==> src/rtl/qspi_flash_responder.sv <==
// qspi_flash_responder
//   Synthesizable SPI/QSPI flash target. Answers Standard (0x03), Dual Output
//   (0x3B) and Quad Output (0x6B) reads plus die-select (0xC2). spi_clk, cs_n
//   and io_in are oversampled in the system_clk domain; read data is fetched
//   from a backing memory with a one-cycle read latency.
// Ports:
//   system_clk, system_reset : single clock, synchronous active-high reset
//   spi_clk, spi_cs_n, io_in : initiator pins (mode 0, spi_clk <= system_clk/8)
//   io_out, io_oe            : pad drive values and per-pin output enables
//   mem_rd_en, mem_addr      : one-cycle read strobe and byte address
//   mem_rd_data              : read data, valid one cycle after mem_rd_en
//   die_sel                  : current die, written by 0xC2
//   busy                     : high whenever the FSM is not IDLE
module qspi_flash_responder #(
  parameter int ADDR_W      = 24,
  parameter int DUMMY_CYC   = 8,
  parameter int SYNC_STAGES = 2
) (
  input  logic              system_clk,
  input  logic              system_reset,
  input  logic              spi_clk,
  input  logic              spi_cs_n,
  input  logic [3:0]        io_in,
  output logic [3:0]        io_out,
  output logic [3:0]        io_oe,
  output logic              mem_rd_en,
  output logic [ADDR_W-1:0] mem_addr,
  input  logic [7:0]        mem_rd_data,
  output logic              die_sel,
  output logic              busy
);

  localparam int SH_W    = (ADDR_W > 8) ? ADDR_W : 8;
  localparam int CNT_MAX = (SH_W > DUMMY_CYC) ? SH_W : DUMMY_CYC;
  localparam int CNT_W   = $clog2(CNT_MAX + 1);

  typedef enum logic [2:0] {IDLE, CMD, ADDR, DUMMY, DATA, DIE, IGNORE} state_t;
  typedef enum logic [1:0] {X1, X2, X4} mode_t;

  // Synchronizer chain {io_in, cs_n, spi_clk}. Deliberately not reset: a
  // reset while cs_n is held low must not manufacture a fake cs_n edge.
  logic [SYNC_STAGES-1:0][5:0] sync_q;
  logic [5:0]                  sync_out;
  logic                        sclk_s, cs_s;
  logic [3:0]                  io_s;

  always_ff @(posedge system_clk) begin
    sync_q[0] <= {io_in, spi_cs_n, spi_clk};
    for (int i = 1; i < SYNC_STAGES; i++) sync_q[i] <= sync_q[i-1];
  end

  assign sync_out = sync_q[SYNC_STAGES-1];
  assign sclk_s   = sync_out[0];
  assign cs_s     = sync_out[1];
  assign io_s     = sync_out[5:2];

  // Only io0 is ever sampled.
  logic unused_io;
  assign unused_io = ^io_s[3:1];

  state_t            state;
  mode_t             mode;
  logic              sclk_prev, cs_prev;
  logic [CNT_W-1:0]  bit_cnt;
  logic [SH_W-1:0]   shreg;
  logic [ADDR_W-1:0] cur_addr;
  logic [7:0]        data_buf;   // prefetched byte, captured the cycle after mem_rd_en
  logic              rd_pend;
  logic [7:0]        out_sh;     // remaining bits of the byte being presented
  logic [2:0]        grp;        // group index within the current byte

  logic              rise, fall, cs_fall;
  logic [SH_W-1:0]   shift_in;
  logic [7:0]        src;
  logic [2:0]        grp_last;

  assign rise     = sclk_s & ~sclk_prev;
  assign fall     = ~sclk_s & sclk_prev;
  assign cs_fall  = cs_prev & ~cs_s;
  assign shift_in = {shreg[SH_W-2:0], io_s[0]};
  assign busy     = (state != IDLE);

  always_comb begin
    // Group 0 of every byte comes from the prefetch buffer.
    src = (grp == 3'd0) ? data_buf : out_sh;
    case (mode)
      X1:      grp_last = 3'd7;
      X2:      grp_last = 3'd3;
      default: grp_last = 3'd1;
    endcase
  end

  always_ff @(posedge system_clk) begin
    if (system_reset) begin
      state     <= IDLE;
      mode      <= X1;
      io_out    <= 4'b0000;
      io_oe     <= 4'b0000;
      mem_rd_en <= 1'b0;
      mem_addr  <= '0;
      die_sel   <= 1'b0;
      bit_cnt   <= '0;
      shreg     <= '0;
      cur_addr  <= '0;
      data_buf  <= 8'h00;
      rd_pend   <= 1'b0;
      out_sh    <= 8'h00;
      grp       <= 3'd0;
      // Track the live pin levels so no edge is seen on release.
      sclk_prev <= sclk_s;
      cs_prev   <= cs_s;
    end else begin
      sclk_prev <= sclk_s;
      cs_prev   <= cs_s;
      mem_rd_en <= 1'b0;
      rd_pend   <= mem_rd_en;
      if (rd_pend) data_buf <= mem_rd_data;

      if (state != IDLE && cs_s) begin
        state <= IDLE;
        io_oe <= 4'b0000;
      end else begin
        case (state)
          IDLE: if (cs_fall) begin
            state   <= CMD;
            bit_cnt <= '0;
          end
          CMD: if (rise) begin
            shreg   <= shift_in;
            bit_cnt <= bit_cnt + CNT_W'(1);
            if (bit_cnt == CNT_W'(7)) begin
              bit_cnt <= '0;
              case (shift_in[7:0])
                8'h03:   begin mode <= X1; state <= ADDR; end
                8'h3B:   begin mode <= X2; state <= ADDR; end
                8'h6B:   begin mode <= X4; state <= ADDR; end
                8'hC2:   state <= DIE;
                default: state <= IGNORE;
              endcase
            end
          end
          ADDR: if (rise) begin
            shreg   <= shift_in;
            bit_cnt <= bit_cnt + CNT_W'(1);
            if (bit_cnt == CNT_W'(ADDR_W-1)) begin
              bit_cnt   <= '0;
              cur_addr  <= shift_in[ADDR_W-1:0];
              mem_addr  <= shift_in[ADDR_W-1:0];
              mem_rd_en <= 1'b1;
              grp       <= 3'd0;
              state     <= (mode != X1 && DUMMY_CYC > 0) ? DUMMY : DATA;
            end
          end
          DUMMY: if (rise) begin
            bit_cnt <= bit_cnt + CNT_W'(1);
            if (bit_cnt == CNT_W'(DUMMY_CYC-1)) begin
              bit_cnt <= '0;
              state   <= DATA;
            end
          end
          DATA: if (fall) begin
            case (mode)
              X1: begin
                io_out <= {2'b00, src[7], 1'b0};
                io_oe  <= 4'b0010;
                out_sh <= {src[6:0], 1'b0};
              end
              X2: begin
                io_out <= {2'b00, src[7:6]};
                io_oe  <= 4'b0011;
                out_sh <= {src[5:0], 2'b00};
              end
              default: begin
                io_out <= src[7:4];
                io_oe  <= 4'b1111;
                out_sh <= {src[3:0], 4'b0000};
              end
            endcase
            // Last group out: fetch the next byte now so it lands in
            // data_buf well before the following fall strobe.
            if (grp == grp_last) begin
              grp       <= 3'd0;
              cur_addr  <= cur_addr + ADDR_W'(1);
              mem_addr  <= cur_addr + ADDR_W'(1);
              mem_rd_en <= 1'b1;
            end else begin
              grp <= grp + 3'd1;
            end
          end
          DIE: if (rise) begin
            shreg   <= shift_in;
            bit_cnt <= bit_cnt + CNT_W'(1);
            if (bit_cnt == CNT_W'(7)) begin
              bit_cnt <= '0;
              die_sel <= io_s[0];
              state   <= IGNORE;
            end
          end
          IGNORE: io_oe <= 4'b0000;
          default: state <= IDLE;
        endcase
      end
    end
  end

endmodule

==> config.mk <==
export PLATFORM = ihp-sg13g2
export DESIGN_NAME = qspi_flash_responder
export DESIGN_NICKNAME = d
export VERILOG_FILES = /design/src/rtl/qspi_flash_responder.sv
export SDC_FILE = /design/constraint.sdc
export NUM_CORES = 1
export LEC_CHECK = 0
export ABC_AREA = 1
export BUFFER_PORTS_ARGS = -buffer_cell sg13g2_buf_2
export CAP_MARGIN = 20
export CORE_MARGIN = 24
export CORE_UTILIZATION = 35
export CTS_CLUSTER_DIAMETER = 30
export DETAILED_ROUTE_END_ITERATION = 6
export PLACE_DENSITY = 0.63
export SETUP_SLACK_MARGIN = 0.5
export SYNTH_ARGS = -nofsm -noshare
export SYNTH_HDL_FRONTEND = slang
export SYNTH_SLANG_ARGS = --single-unit
==> constraint.sdc <==
create_clock -name system_clk -period 3.4 [get_ports system_clk]
set_input_delay 0.34 -clock system_clk [delete_from_list [all_inputs] [get_ports system_clk]]
set_output_delay 0.34 -clock system_clk [all_outputs]
set_load 0.01 [all_outputs]
==> ihp-sg13g2_excerpts/config.mk <==
# Some lines of ihp-sg13g2/config.mk
# The design's config.mk overrides what is set with ?=.
export DONT_USE_CELLS += \
sg13g2_lgcp_1 \
sg13g2_sighold \
sg13g2_slgcp_1 \
sg13g2_dfrbp_2
export MIN_ROUTING_LAYER    ?= Metal2
export MAX_ROUTING_LAYER    ?= Metal5
==> ihp-sg13g2_excerpts/tech.lef <==
# Some lines of ihp-sg13g2/lef/sg13g2_tech.lef
LAYER Metal2
  TYPE ROUTING ;
  DIRECTION VERTICAL ;
  PITCH 0.48 ;
  WIDTH 0.20 ;
END Metal2
LAYER Metal3
  TYPE ROUTING ;
  DIRECTION HORIZONTAL ;
  PITCH 0.42 ;
  WIDTH 0.20 ;
END Metal3
LAYER Metal4
  TYPE ROUTING ;
  DIRECTION VERTICAL ;
  PITCH 0.48 ;
  WIDTH 0.20 ;
END Metal4
LAYER Metal5
  TYPE ROUTING ;
  DIRECTION HORIZONTAL ;
  PITCH 0.42 ;
  WIDTH 0.20 ;
END Metal5
# Some lines of ihp-sg13g2/lef/sg13g2_stdcell.lef
SITE CoreSite
  CLASS CORE ;
  SIZE 0.48 BY 3.78 ;
END CoreSite
==> ihp-sg13g2_excerpts/setRC.tcl <==
# Some lines of ihp-sg13g2/setRC.tcl
# Resistance in kohm and capacitance in pF, per um of wire. Final timing uses extracted values instead.
set_layer_rc -layer Metal2 -resistance 2.53519E-03 -capacitance 1.69121E-04
set_layer_rc -layer Metal3 -resistance 1.54329E-03 -capacitance 1.82832E-04
set_layer_rc -layer Metal4 -resistance 6.31424E-04 -capacitance 1.66454E-04
set_layer_rc -layer Metal5 -resistance 6.84051E-04 -capacitance 8.57431E-05
set_wire_rc -signal -resistance 2.07259E-03 -capacitance 1.73072E-04
set_wire_rc -clock -resistance 2.48603E-03 -capacitance 1.44812E-04
==> ihp-sg13g2_excerpts/cells.lib <==
/* Parts of the Liberty data used for synthesis and timing (excerpt, values as in the source).
   Cells: for some kinds of gate, the type with the most instances after synthesis (run 1). It also
   covers part of the worst setup path after synthesis (run 1). Some of that path's arcs have their
   delay table, with only the index points near the path's slews and loads. The other tables are
   samples, cut to their first index points. Other cells, attributes and tables are omitted. */
/* ihp-sg13g2/lib/sg13g2_stdcell_typ_1p20V_25C.lib */
library (sg13g2_stdcell_typ_1p20V_25C) {
  delay_model : table_lookup;
  capacitive_load_unit (1,pf);
  leakage_power_unit : "1pW";
  time_unit : "1ns";
  voltage_unit : "1V";
  nom_temperature : 25;
  nom_voltage : 1.2;
  operating_conditions (sg13g2_stdcell_typ_1p20V_25C) {
    process : 1;
    temperature : 25;
    voltage : 1.2;
  }
  lu_table_template (TIMING_DELAY_7x7ds1) {
    variable_1 : input_net_transition;
    variable_2 : total_output_net_capacitance;
  }
  power_lut_template (passive_POWER_7x1ds1) {
    variable_1 : input_transition_time;
  }
  cell (sg13g2_a21oi_1) {
    area : 9.072;
    cell_leakage_power : 114.477;
    pin (Y) {
      direction : "output";
      function : "!((A1*A2)+B1)";
    }
    pin (A1) {
      direction : "input";
      capacitance : 0.00301392;
      rise_capacitance : 0.00298592;
      fall_capacitance : 0.00304192;
    }
    pin (A2) {
      direction : "input";
      capacitance : 0.00304949;
      rise_capacitance : 0.00309582;
      fall_capacitance : 0.00300316;
    }
    pin (B1) {
      direction : "input";
      capacitance : 0.00287829;
      rise_capacitance : 0.0029488;
      fall_capacitance : 0.00280779;
    }
  }
  cell (sg13g2_dfrbpq_1) {
    area : 48.9888;
    cell_leakage_power : 510.516;
    pin (Q) {
      direction : "output";
      function : "IQ";
      timing () {
        related_pin : "CLK";
        timing_sense : non_unate;
        timing_type : rising_edge;
        cell_rise (TIMING_DELAY_7x7ds1) {
          index_1 ("0.0186, 0.0966");
          index_2 ("0.001, 0.0234");
          values ( \
            "0.156312, 0.221556", \
            "0.193883, 0.259702" \
          );
        }
      }
    }
    pin (CLK) {
      direction : "input";
      capacitance : 0.00276968;
      rise_capacitance : 0.00296935;
      fall_capacitance : 0.00253673;
      internal_power () {
        rise_power (passive_POWER_7x1ds1) {
          index_1 ("0.0186, 0.0966, 0.174");
          values ( \
            "0.0110468, 0.0106605, 0.0106869" \
          );
        }
      }
    }
    pin (D) {
      direction : "input";
      capacitance : 0.00141962;
      rise_capacitance : 0.00140953;
      fall_capacitance : 0.00142972;
    }
    pin (RESET_B) {
      direction : "input";
      capacitance : 0.00508666;
      rise_capacitance : 0.00509659;
      fall_capacitance : 0.00507838;
    }
    ff (IQ,IQN) {
      clear : "RESET_B'";
      clocked_on : "CLK";
      next_state : "D";
    }
  }
  cell (sg13g2_inv_1) {
    area : 5.4432;
    cell_leakage_power : 63.0032;
    pin (Y) {
      direction : "output";
      function : "!(A)";
    }
    pin (A) {
      direction : "input";
      capacitance : 0.00286745;
      rise_capacitance : 0.0029192;
      fall_capacitance : 0.00281571;
    }
  }
  cell (sg13g2_nand2_1) {
    area : 7.2576;
    cell_leakage_power : 81.2456;
    pin (Y) {
      direction : "output";
      function : "!(A*B)";
    }
    pin (A) {
      direction : "input";
      capacitance : 0.00288593;
      rise_capacitance : 0.00292764;
      fall_capacitance : 0.00284422;
    }
    pin (B) {
      direction : "input";
      capacitance : 0.00297812;
      rise_capacitance : 0.00309603;
      fall_capacitance : 0.0028602;
    }
  }
  cell (sg13g2_nand3_1) {
    area : 9.072;
    pin (Y) {
      direction : "output";
      function : "!(A*B*C)";
      timing () {
        related_pin : "A";
        timing_sense : negative_unate;
        timing_type : combinational;
        cell_fall (TIMING_DELAY_7x7ds1) {
          index_1 ("0.0186, 0.0966, 0.174");
          index_2 ("0.001, 0.0234, 0.039");
          values ( \
            "0.0439296, 0.180243, 0.273306", \
            "0.0694206, 0.217081, 0.310674", \
            "0.0856332, 0.252329, 0.347774" \
          );
        }
      }
    }
    pin (A) {
      direction : "input";
      capacitance : 0.00287977;
      rise_capacitance : 0.00291574;
      fall_capacitance : 0.0028438;
    }
    pin (B) {
      direction : "input";
      capacitance : 0.00300949;
      rise_capacitance : 0.00311491;
      fall_capacitance : 0.00290407;
    }
    pin (C) {
      direction : "input";
      capacitance : 0.00297917;
      rise_capacitance : 0.00310025;
      fall_capacitance : 0.00285809;
    }
  }
  cell (sg13g2_nand4_1) {
    area : 10.8864;
    pin (Y) {
      direction : "output";
      function : "!(A*B*C*D)";
      timing () {
        related_pin : "A";
        timing_sense : negative_unate;
        timing_type : combinational;
        cell_fall (TIMING_DELAY_7x7ds1) {
          index_1 ("0.0186, 0.0966, 0.174, 0.3294");
          index_2 ("0.001, 0.0234");
          values ( \
            "0.0571422, 0.23621", \
            "0.0832838, 0.269501", \
            "0.101703, 0.302745", \
            "0.128065, 0.362824" \
          );
        }
      }
    }
    pin (A) {
      direction : "input";
      capacitance : 0.00287103;
      rise_capacitance : 0.00290247;
      fall_capacitance : 0.00283958;
    }
    pin (B) {
      direction : "input";
      capacitance : 0.00301034;
      rise_capacitance : 0.00310698;
      fall_capacitance : 0.00291369;
    }
    pin (C) {
      direction : "input";
      capacitance : 0.00302907;
      rise_capacitance : 0.00313842;
      fall_capacitance : 0.00291972;
    }
    pin (D) {
      direction : "input";
      capacitance : 0.00299934;
      rise_capacitance : 0.00312127;
      fall_capacitance : 0.00287742;
    }
  }
  cell (sg13g2_nor3_2) {
    area : 16.3296;
    pin (Y) {
      direction : "output";
      function : "!(A+B+C)";
      timing () {
        related_pin : "C";
        timing_sense : negative_unate;
        timing_type : combinational;
        cell_rise (TIMING_DELAY_7x7ds1) {
          index_1 ("0.0186, 0.0966, 0.174, 0.3294");
          index_2 ("0.001, 0.0468");
          values ( \
            "0.0462979, 0.253526", \
            "0.0695274, 0.282839", \
            "0.0837911, 0.313448", \
            "0.103388, 0.372808" \
          );
        }
      }
    }
    pin (A) {
      direction : "input";
      capacitance : 0.00575969;
      rise_capacitance : 0.00569391;
      fall_capacitance : 0.00582547;
    }
    pin (B) {
      direction : "input";
      capacitance : 0.0057518;
      rise_capacitance : 0.00575015;
      fall_capacitance : 0.00575344;
    }
    pin (C) {
      direction : "input";
      capacitance : 0.00557185;
      rise_capacitance : 0.00574315;
      fall_capacitance : 0.00540054;
    }
  }
  cell (sg13g2_o21ai_1) {
    area : 9.072;
    cell_leakage_power : 126.64;
    pin (Y) {
      direction : "output";
      function : "!((A1+A2)*B1)";
    }
    pin (A1) {
      direction : "input";
      capacitance : 0.00337155;
      rise_capacitance : 0.00346418;
      fall_capacitance : 0.00327892;
    }
    pin (A2) {
      direction : "input";
      capacitance : 0.0033406;
      rise_capacitance : 0.00352754;
      fall_capacitance : 0.00315366;
    }
    pin (B1) {
      direction : "input";
      capacitance : 0.00320963;
      rise_capacitance : 0.00329962;
      fall_capacitance : 0.00311964;
    }
  }
}
-- Use of the excerpt's cells after synthesis (run 1)
- cells by type (cell ; number ; total area (µm²)):
    dfrbpq_1 ; 93 ; 4556.0
    inv_1 ; 92 ; 500.8
    o21ai_1 ; 85 ; 771.1
    a21oi_1 ; 76 ; 689.5
    nand2_1 ; 62 ; 450.0
    nand3_1 ; 27 ; 244.9
    nand4_1 ; 5 ; 54.4
    nor3_2 ; 4 ; 65.3
    other types (19) ; 152 ; 1362.3
    all cells ; 596 ; 8694.3

-- Slew, load and delay along the worst setup path after synthesis (run 1)
OpenSTA, ideal clock, no wires.
- kind: flip-flop to flip-flop
- launch clock arrival: 0.0000 ns
- arcs (cell ; pins ; edge in and out ; input transition (ns) ; fanout ; load capacitance (pF) ; cell delay (ns)):
    dfrbpq_1 ; CLK -> Q ; rise -> rise ; 0.0000 ; 3 ; 0.0194 ; 0.2009
    nand2_2 ; B -> Y ; rise -> fall ; 0.0878 ; 4 ; 0.0141 ; 0.0865
    nor3_2 ; C -> Y ; fall -> rise ; 0.0639 ; 2 ; 0.0058 ; 0.0820
    nand4_1 ; A -> Y ; rise -> fall ; 0.0795 ; 4 ; 0.0139 ; 0.1842
    nor3_2 ; C -> Y ; fall -> rise ; 0.1896 ; 4 ; 0.0123 ; 0.1434
    nand4_1 ; A -> Y ; rise -> fall ; 0.1347 ; 4 ; 0.0141 ; 0.2055
    nor3_2 ; C -> Y ; fall -> rise ; 0.1975 ; 6 ; 0.0183 ; 0.1760
    nand3_1 ; A -> Y ; rise -> fall ; 0.1700 ; 3 ; 0.0133 ; 0.1757
    nor3_2 ; C -> Y ; fall -> rise ; 0.1509 ; 4 ; 0.0173 ; 0.1594
    nand2_2 ; A -> Y ; rise -> fall ; 0.1578 ; 1 ; 0.0028 ; 0.0636
    nand2_1 ; A -> Y ; fall -> rise ; 0.0452 ; 1 ; 0.0029 ; 0.0360
    nand3_1 ; A -> Y ; rise -> fall ; 0.0347 ; 1 ; 0.0028 ; 0.0606
    nand2_1 ; A -> Y ; fall -> rise ; 0.0513 ; 1 ; 0.0057 ; 0.0468
    nand2_2 ; A -> Y ; rise -> fall ; 0.0410 ; 1 ; 0.0014 ; 0.0348
- arrival time: 1.6553 ns
- data required time: 3.2816 ns
- path slack: 1.6263 ns

==> metrics.md, run 1 <==
| Metric | Value |
|---|---|
| CP Data Required Time | `3.58 ns` |
| Failing checks | `fanout limit` |
| Metal4 wire length | `126 um` |
| Post-CTS Resized | `0` |
| Die X | `205.6 um` |
| Worst r2r dst | `cur_addr[10]` |
| LEAKAGE | `0.9047 uW` |
| Mean Syn Cell Area | `14.59 um2` |
| Total setup buffers inserted after CTS | `0` |
| Crit path buf inv count | `6` |
| Cts-stage hold buffer count | `0` |
| Pins over their slew limit | `0` |
| Antenna Cells | `0` |
| Worst-skew pair later-pin latency | `0.30 ns` |
| Metal2 wire length | `8.203 mm` |
| CP startpoint kind | `register` |
| Hold_sp | `spi_cs_n` |
| H-tree levels | `4` |
| Maximum clock path buffer count | `2` |
| Drc violations | `0` |
| CP endpoint kind | `register` |
| CTS tree | `built` |
| R2R cell count | `14` |
| DR vias | `4124` |
| CP max-delay cell | `buf_1` |
| P&R area growth vs syn | `21.62%` |
| Metal3 wire length | `7.070 mm` |
| Synth warn | `1` |
| Share of layout cells above drive strength 1 | `9.987%` |
| Vias/cell | `5.419` |
| Initial antenna violation count | `0` |
| Root Driver | `buf_8` |
| Die Area | `0.04228 mm2` |
| Cell class contributing the biggest share of worst-path delay | `simple AND/OR/NAND/NOR gates` |
| Unique masters post-synth | `27` |
| Crit Path Max Fanout | `8` |
| Crit path arrival time | `2.51 ns` |
| Top-count cell post-synth | `dfrbpq_1` |
| Worst slew pin tran | `0.2996 ns` |
| DR pass1 iterations | `4` |
| Design area | `0.01057 mm2` |
| Routed WL | `15.40 mm` |
| Reg-to-reg setup timing slack | `1.07 ns` |
| Status | `finished with violations` |
| Maximum vdd drop | `9.052 mV` |
| Wire length of the first global-routing pass | `24.98 mm` |
| TNS Setup | `0 ns` |
| Maxcap violations | `0` |
| Largest net degree at the start of global routing | `17` |
| Endpoint, Worst Hold | `sync_q[1]` |
| Top FF cell, synth | `dfrbpq_1` |
| Synth top area cells | `dfrbpq_1 (52%), o21ai_1 (8.9%), a21oi_1 (7.9%), inv_1 (5.8%), nand2_1 (5.2%)` |
| Sequential cell area | `0.004556 mm2` |
| Final antenna-violating net count | `0` |
| DR WL/cell | `20.24 um` |
| Yosys top cell by area | `dfrbpq_1` |
| Routability Congestion | `0.4929` |
| RSZ-0062 raised after global routing | `false` |
| Slew HR | `88.05%` |
| Area of the multi-input gates | `0.003404 mm2` |
| Crit path top cell by count | `inv_1` |
| Max Fclk | `429.6 MHz` |
| Post-synth top area share | `52.40%` |
| Fillcell total | `1530` |
| Crit Path Category | `reg2reg` |
| 1st-iter DRT viols | `191` |
| Layout Nets | `776` |
| Clk_skew | `0.008520 ns` |
| CTS buffer count | `17` |
| Final hold violations | `0` |
| Grt total ovfl | `0` |
| Die Y | `205.6 um` |
| Top post-synthesis cells by count | `dfrbpq_1 (93), inv_1 (92), o21ai_1 (85)` |
| Synthesized cell area | `0.008695 mm2` |
| Post-Synthesis Cells | `596` |
| Worst path max stage delay | `0.24 ns` |
| Post-DP HPWL | `12.04 mm` |
| HP Class | `in2reg` |
| Inserted tap cell count | `0` |
| Clock Sink Count | `93` |
| Final setup violation count | `0` |
| Worst-path clk slew | `0.03 ns` |
| Min Tclk post-route | `2.328 ns` |
| Pwr Density | `333.4 mW/mm2` |
| CORE AREA | `0.02440 mm2` |
| Hold path depth | `1` |
| Period utilisation layout | `68.46%` |
| Rows | `41` |
| Max-fanout violation count | `1` |
| Initial Util | `35.63%` |
| Total global-route track usage | `5.092%` |
| Worst r2r src | `state[2]` |
| # port buffers | `47` |
| #FFs+latches synth | `93` |
| Seq/Total Area, Yosys | `52.40%` |
| Post-DP Area | `0.009809 mm2` |
| Num ports | `51` |
| Number of global-route vias before repair | `4223` |
| Worst-path cell chain | `inv_1, nor2_1, inv_1, nor2_2, inv_1, a21oi_1, nand3b_1, nor2_1, nand2_2, inv_2, nor2_1, inv_1, buf_1, o21ai_1` |
[area by class of cell]
class / count / area share [%]
Clock buffer: 17 / 7.086
Clock inverter: 3 / 0.1544
Inverter: 94 / 4.873
Multi-Input combinational cell: 382 / 32.19
Sequential cell: 93 / 43.09
Tie cell: 93 / 6.383
Timing Repair Buffer: 79 / 6.229
[cells by family after synthesis]
| group | count (synthesis) | share of synthesized area, % |
|---|---|---|
| other | 1 | 0.08347 |
| XOR/XNOR | 5 | 0.8347 |
| flip-flops | 93 | 52.40 |
| AO/OA/AOI/OAI | 175 | 18.84 |
| buffers and inverters | 120 | 8.368 |
| AND/OR/NAND/NOR | 202 | 19.47 |
[per-stage QoR]
stage | hold WS, ns | setup slack, ns | util, % | total power (uW) | cells
2_1_floorplan | 0.1836 | 1.626 | - | 2282 | 688
4_1_cts | 0.1086 | 1.083 | 43.34 | 3553 | 761
5_1_grt | 0.1005 | 0.8166 | 43.34 | 3712 | 761
6_report | 0.1287 | 1.072 | 43.34 | 3526 | 761
3_5_place_dp | 0.1853 | 1.087 | 40.20 | 2499 | 741
3_3_place_gp | 0.1849 | 1.092 | 40.20 | 2497 | 741
[sequential cells by signal, indices dropped and copies added (netlist names), 2 cells and up]
| name | flops |
|---|---|
| cur_addr | 24 |
| data_buf | 8 |
| shreg | 23 |
| state | 3 |
| mode | 2 |
| sync_out | 3 |
| bit_cnt | 5 |
| io_out | 4 |
| sync_q | 3 |
| out_sh | 7 |
| grp | 3 |
| io_oe | 3 |
[worst register-to-register path, stage by stage (launching register included)]
cell	delay [ns]
dfrbpq_1	0.23
inv_1	0.11
nor2_1	0.13
inv_1	0.09
nor2_2	0.16
inv_1	0.09
a21oi_1	0.11
nand3b_1	0.11
nor2_1	0.19
nand2_2	0.20
inv_2	0.12
nor2_1	0.13
inv_1	0.22
buf_1	0.24
o21ai_1	0.09
[routing by layer]
layer / global-route usage [%] / vias up / part of all wire (%)
Metal1: - / 2281 / -
Metal2: 11.95 / 1812 / 53
Metal3: 8.736 / 31 / 46
Metal4: 0 / 0 / 0.82
Metal5: 0 / - / 0
[placed cells by master (no fill, tap or decap)]
cell and instances:
a21oi_1 76, a221oi_1 7, a22oi_1 7, and2_1 1
and3_1 1, buf_1 32, buf_16 16, buf_2 47
buf_8 1, dfrbpq_1 93, inv_1 95, inv_2 2
nand2_1 62, nand2_2 4, nand2b_1 14, nand3_1 27
nand3b_1 3, nand4_1 5, nor2_1 54, nor2_2 2
nor2b_1 4, nor3_1 17, nor3_2 4, nor4_1 4
o21ai_1 85, tiehi 93, xnor2_1 4, xor2_1 1
[how the worst max path moves through the flow]
stage / start / endpoint / slack (ns) / cells after the start
after floorplan: cur_addr[1] / cur_addr[23] / 1.63 / 13
after global routing: state[2] / cur_addr[11] / 0.82 / 14
after detailed placement: state[2] / cur_addr[11] / 1.09 / 14
after global placement: state[2] / cur_addr[11] / 1.09 / 14
final: state[2] / cur_addr[10] / 1.07 / 14
after CTS: state[2] / cur_addr[11] / 1.08 / 14
[power breakdown]
| part | switching [uW] | internal [uW] | total, uW |
|---|---|---|---|
| registers | 61.6 | 1670 | 1730 |
| logic | 510 | 244 | 754 |
| clock network | 335 | 707 | 1040 |
| total | 906 | 2620 | 3530 |
Power figures use the tool's default switching activity.
==> run 2: changes to the inputs <==
Settings changed: PLACE_DENSITY 0.63 to 0.65.
Clock period 3.4 ns to 1.9 ns, I/O delays scaled along.
==> run 2 against run 1 <==
The flow still finishes with violations (fanout limit). Cell area up 9.7%. Combinational power rose to 2.5 times the previous value. Non-clock buffer count increased by 80. Sequential share of layout area decreased by 3.7 points. Setup slack got worse by 0.81 ns. Flip-flop and latch count did not move. Sequential power increased by 80%. Largest cell class unchanged.
==> metrics.md, run 2 (synthesized netlist as in run 1, its figures left out) <==
| Metric | Value |
|---|---|
| Die Area | `0.04228 mm2 (unchanged)` |
| Final WS setup | `0.2591 ns (-0.8132 ns)` |
| Max reg flops | `24 (unchanged)` |
| Metal2 wire length | `9.767 mm (+19%)` |
| DR pass1 iterations | `4 (unchanged)` |
| CP Data Required Time | `2.09 ns (-1.49 ns)` |
| Post-DP HPWL | `12.42 mm (+3.1%)` |
| Most frequent cells in the layout | `buf_1 (100), tiehi (93), dfrbpq_1 (87)` |
| Wire length of the first global-routing pass | `26.98 mm (+8.0%)` |
| H-tree levels | `4 (unchanged)` |
| CP startpoint kind | `register` |
| Pins over their slew limit | `0 (unchanged)` |
| Failing checks | `fanout limit` |
| Rows | `41 (unchanged)` |
| Routed WL | `17.24 mm (+12%)` |
| Final hold violations | `0 (unchanged)` |
| Period utilisation layout | `86.36% (+18 points)` |
| Status | `finished with violations` |
| Commonest non-fill, non-tap cell in the layout | `buf_1` |
| RSZ-0062 raised after global routing | `true` |
| Final setup violation count | `0 (unchanged)` |
| Max Fclk | `609.4 MHz (+42%)` |
| Initial antenna violation count | `0 (unchanged)` |
| Num ports | `51 (unchanged)` |
| Min Tclk post-route | `1.641 ns (-0.6868 ns)` |
| Initial Util | `35.63% (unchanged)` |
| P&R area growth vs syn | `33.39%` |
| DR vias | `4461 (+8.2%)` |
| Maxcap violations | `0 (unchanged)` |
| CTS buffer count | `17 (unchanged)` |
| Slew HR | `91.34% (+3.3 points)` |
| Sequential cell area | `0.004567 mm2 (+0.24%)` |
| Antenna Cells | `0 (unchanged)` |
| Reg-to-reg setup timing slack | `0.26 ns (-0.81 ns)` |
| Clock Sink Count | `93 (unchanged)` |
| Die X | `205.6 um (unchanged)` |
| LEAKAGE | `0.8559 uW (-5.4%)` |
| Fillcell total | `1483 (-3.1%)` |
| Maximum clock path buffer count | `2 (unchanged)` |
| Grt total ovfl | `0 (unchanged)` |
| Final antenna-violating net count | `0 (unchanged)` |
| Root Driver | `buf_8` |
| Crit Path Category | `reg2reg` |
| CTS tree | `built` |
| Inserted tap cell count | `0 (unchanged)` |
| Crit Path Max Fanout | `4 (-4)` |
| Share of layout cells above drive strength 1 | `17.35% (+7.4 points)` |
| Worst-skew pair later-pin latency | `0.30 ns (about the same)` |
| Pre-CTS WS | `0.1528 ns (-0.9341 ns)` |
| HP Class | `in2reg` |
| CP endpoint kind | `register` |
| Top reg by flops | `cur_addr` |
| # port buffers | `47 (unchanged)` |
| TNS Setup | `0 ns (unchanged)` |
| Area of the multi-input gates | `0.003534 mm2 (+3.8%)` |
| Worst-path clk slew | `0.03 ns (about the same)` |
| Drc violations | `0 (unchanged)` |
| Vias/cell | `5.230 (-3.5%)` |
| 1st-iter DRT viols | `160 (-16%)` |
| Metal4 wire length | `415 um (+230%)` |
| Top Registers | `cur_addr x24, shreg x23, data_buf x8` |
| CORE AREA | `0.02440 mm2 (unchanged)` |
| DR WL/cell | `20.21 um (-0.11%)` |
| Total global-route track usage | `5.518% (+0.43 points)` |
| Metal3 wire length | `7.060 mm (-0.14%)` |
| Routability Congestion | `0.4893 (-0.73%)` |
| Worst slew pin tran | `0.2171 ns (-0.08256 ns)` |
| Max-fanout violation count | `1 (unchanged)` |
| Largest net degree at the start of global routing | `17 (unchanged)` |
| Crit path arrival time | `1.83 ns (-0.68 ns)` |
| Layout Nets | `856 (+10%)` |
| Clk_skew | `0.006247 ns (-0.002273 ns)` |
| Number of global-route vias before repair | `4482 (+6.1%)` |
| Die Y | `205.6 um (unchanged)` |
| Maximum vdd drop | `12.91 mV (+43%)` |
| Pwr Density | `601.0 mW/mm2 (+80%)` |
run 2: metal layers:
metal	vias up	track usage [%]	part of all wire, %
Metal5	-	0	0
Metal4	0	0.1570	2.4
Metal3	75	8.532	41
Metal2	1930	13.99	57
Metal1	2456	-	-
run 2: path summary, 6_finish.rpt:
path,from,endpoint,cells past startpoint
setup reg to reg,cur_addr[2],cur_addr[23],13
hold reg to reg,sync_q[0],sync_out[0],0
setup / recovery,cur_addr[2],cur_addr[23],13
hold / removal,mem_rd_data[1],data_buf[1],3
run 2: metrics by stage:
step | hold WS (ns) | area (um2) | util, % | power, uW | std cells
after floorplan | 0.1836 | 9462 | - | 4172 | 688
after global placement | 0.1839 | 9976 | 40.88 | 4560 | 756
after detailed placement | 0.1842 | 9976 | 40.88 | 4572 | 756
after CTS | 0.03145 | 11300 | 46.30 | 6760 | 832
after global routing | 0.03176 | 11600 | 47.53 | 7333 | 853
final | 0.05668 | 11600 | 47.53 | 6970 | 853
run 2: area by class of cell:
cell class / instances / area share (%)
Timing Repair Buffer: 159 / 12.05
Inverter: 94 / 4.928
Clock inverter: 3 / 0.1408
Multi-Input combinational cell: 382 / 30.48
Sequential cell: 93 / 39.38
Clock buffer: 29 / 7.212
Tie cell: 93 / 5.820
run 2: timing repair:
action / in CTS / in global routing
endpoints found under the setup margin: 45 / 66
hold buffers: 3 / 0
pin swaps: 15 / 20
gates resized for setup: 35 / 34
setup buffers: 41 / 21
hold endpoints to repair: 3 / 0
run 2: worst max-delay path, stage by stage (launching register included):
cell,delay (ns)
dfrbpq_1,0.18
inv_2,0.05
nor3_2,0.11
nand4_1,0.16
nor3_2,0.13
nand4_1,0.18
nor3_2,0.13
nand3_1,0.15
nor3_2,0.17
nand2_2,0.07
nand2_1,0.04
nand3_1,0.07
nand2_1,0.06
nand2_2,0.04
run 2: report_power, final:
| group | switching, uW | internal [uW] |
|---|---|---|
| clock | 627 | 1340 |
| sequential | 115 | 2990 |
| combinational | 1130 | 766 |
| total | 1880 | 5090 |
==> run 3: changes to the inputs <==
Settings changed: CTS_BUF_LIST from default to sg13g2_buf_2, GPL_TIMING_DRIVEN from default to 0.
==> run 3 against run 2 <==
The flow still finishes with violations (fanout limit). Register-to-register slack worse by 0.06 ns. Clock power down 61%. Cell area up 4.9%. Utilization up 2.3 points. Total power down 7.0%. Die area unchanged. Via count up 8.3%. Clock skew up 0.014 ns. Clock-buffer cell count unchanged. First-iteration DRC count up 59%. Setup slack worse by 0.060 ns.
==> metrics.md, run 3 (synthesized netlist as in run 1, its figures left out) <==
| Metric | Value |
|---|---|
| Top Registers | `cur_addr x24, shreg x23, data_buf x8` |
| P&R area growth vs syn | `39.92%` |
| Clk_skew | `0.01986 ns (+0.01362 ns)` |
| CP Data Required Time | `2.14 ns (+0.05 ns)` |
| Die Area | `0.04228 mm2 (unchanged)` |
| Total global-route track usage | `6.165% (+0.65 points)` |
| Min Tclk post-route | `1.701 ns (+0.06021 ns)` |
| Pwr Total | `6479 uW (-7.0%)` |
| Clock power frac | `11.7% (-16 points)` |
| Num ports | `51 (unchanged)` |
| Max Fclk | `587.9 MHz (-3.5%)` |
| Period utilisation layout | `89.53% (+3.2 points)` |
| Largest net degree at the start of global routing | `17 (unchanged)` |
| Routed WL | `20.09 mm (+17%)` |
| Inserted tap cell count | `0 (unchanged)` |
| Max reg flops | `24 (unchanged)` |
| Max-fanout violation count | `1 (unchanged)` |
| Final hold violations | `0 (unchanged)` |
| Layout Utilization | `49.86% (+2.3 points)` |
| Psw | `1914 uW (+2.1%)` |
| DR vias | `4831 (+8.3%)` |
| Crit Path Category | `reg2reg` |
| DR pass1 iterations | `5 (+1)` |
| Pins over their slew limit | `0 (unchanged)` |
| Post-DP HPWL | `13.70 mm (+10%)` |
| Final setup violation count | `0 (unchanged)` |
| Crit path arrival time | `1.94 ns (+0.11 ns)` |
| Crit Path Max Fanout | `4 (unchanged)` |
| Grt total ovfl | `0 (unchanged)` |
| Root Driver | `buf_2` |
| Pwr Density | `532.6 mW/mm2 (-11%)` |
| Vias/cell | `5.428 (+3.8%)` |
| Maxcap violations | `0 (unchanged)` |
| Worst-path clk slew | `0.08 ns (+0.05 ns)` |
| RSZ-0062 raised after global routing | `true` |
| Die X | `205.6 um (unchanged)` |
| Hold WS | `0.1065 ns (+0.04984 ns)` |
| Switching power share of the total | `29.55% (+2.6 points)` |
| Maximum clock path buffer count | `2 (unchanged)` |
| Die Y | `205.6 um (unchanged)` |
| # port buffers | `47 (unchanged)` |
| 1st-iter DRT viols | `255 (+59%)` |
| CP endpoint kind | `register` |
| Number of global-route vias before repair | `4708 (+5.0%)` |
| HP Class | `in2reg` |
| Slew HR | `89.55% (-1.8 points)` |
| Routability Congestion | `0.4798 (-1.9%)` |
| Wire length of the first global-routing pass | `29.73 mm (+10%)` |
| Worst-skew pair later-pin latency | `0.37 ns (+0.07 ns)` |
| Share of layout cells above drive strength 1 | `22.70% (+5.3 points)` |
| Worst slew pin tran | `0.2619 ns (+0.04487 ns)` |
| Internal power | `4564 uW (-10%)` |
| Fillcell total | `1451 (-2.2%)` |
| Maximum vdd drop | `16.16 mV (+25%)` |
| Clock Sink Count | `93 (unchanged)` |
| Status | `finished with violations` |
| Rows | `41 (unchanged)` |
| LEAKAGE | `0.8296 uW (-3.1%)` |
| Initial antenna violation count | `0 (unchanged)` |
| Post-DP Area | `0.01006 mm2 (+0.87%)` |
| Drc violations | `0 (unchanged)` |
| DR WL/cell | `22.57 um (+12%)` |
| Design area | `0.01217 mm2 (+4.9%)` |
| H-tree levels | `4 (unchanged)` |
| TNS Setup | `0 ns (unchanged)` |
| Failing checks | `fanout limit` |
| Combinational power share | `41.1% (+14 points)` |
| Top reg by flops | `cur_addr` |
| CORE AREA | `0.02440 mm2 (unchanged)` |
| Flop pwr share | `47.2% (+2.6 points)` |
| Layout Nets | `893 (+4.3%)` |
| Commonest non-fill, non-tap cell in the layout | `buf_2` |
| CTS buffer count | `17 (unchanged)` |
| Initial Util | `35.63% (unchanged)` |
| Final antenna-violating net count | `0 (unchanged)` |
| CP startpoint kind | `register` |
| Antenna Cells | `0 (unchanged)` |
| Most frequent cells in the layout | `buf_2 (98), tiehi (93), dfrbpq_1 (89)` |
| CTS tree | `built` |
==> run 3: changes by cell type in the layout (fill, tap and decap cells not counted), sizes merged <==
cell | previous run | this run
buf | 185 | 214
dlygate4sd3 | 3 | 11
==> run 3: power by group through the flow <==
stage	clock [uW]	combinational [uW]	sequential, uW
2_1_floorplan	0	1070	3100
3_3_place_gp	0	1520	3110
5_1_grt	871	2870	3060
3_5_place_dp	0	1570	3110
4_1_cts	793	2080	3050
6_report	761	2660	3060
==> run 3: worst paths after layout <==
path         cells past startpoint         start  slack (ns)            to
max                             12   cur_addr[2]        0.20  cur_addr[18]
min                              3  system_reset        0.11   cur_addr[0]
max reg2reg                     12   cur_addr[2]        0.20  cur_addr[18]
min reg2reg                      0     sync_q[2]        0.21   sync_out[2]
==> run 3: metrics by stage <==
stage / setup slack [ns] / std cells
floorplan: 0.1503 / 688
global placement: -0.1851 / 735
detailed placement: -0.2861 / 759
CTS: 0.08203 / 855
global route: 0.06950 / 890
finish: 0.1989 / 890
==> run 3: per-layer routing <==
metal	GRT usage (%)	wire, um	part of all wire (%)	vias up
Metal5	0	24	0.12	-
Metal2	15.51	11050	55	2107
Metal3	9.724	8109	40	186
Metal4	0.05233	905	4.5	4
Metal1	-	-	-	2534
==> run 3: critical path: stages, from the launching register on <==
cell and delay, ns:
dfrbpq_1 0.21, inv_2 0.04, nor3_2 0.11, nand4_1 0.16, nor3_2 0.14, nand4_1 0.18, nor3_2 0.14, buf_1 0.11
buf_2 0.09, nand2_2 0.08, o21ai_1 0.13, nand2_1 0.07, a221oi_1 0.12
==> run 3: area by class of cell <==
type | count | area [um2] | share of cell area, %
buffer | 26 | 422.8 | 3.475
timing repair buffer | 170 | 2048 | 16.84
clock buffer | 29 | 263.1 | 2.163
multi-input combinational | 382 | 3582 | 29.44
inverter | 94 | 595.1 | 4.892
tie | 93 | 675.0 | 5.548
sequential | 93 | 4563 | 37.51
clock inverter | 3 | 16.33 | 0.1342
==> run 3: what timing repair did <==
item / in CTS / in global routing
resized for setup: 80 / 72
hold buffers: 9 / 2
cloned: 0 / 0
endpoints found under the hold margin: 9 / 2
setup buffers: 55 / 33
endpoints found under the setup margin: 62 / 67
pin swaps: 28 / 36
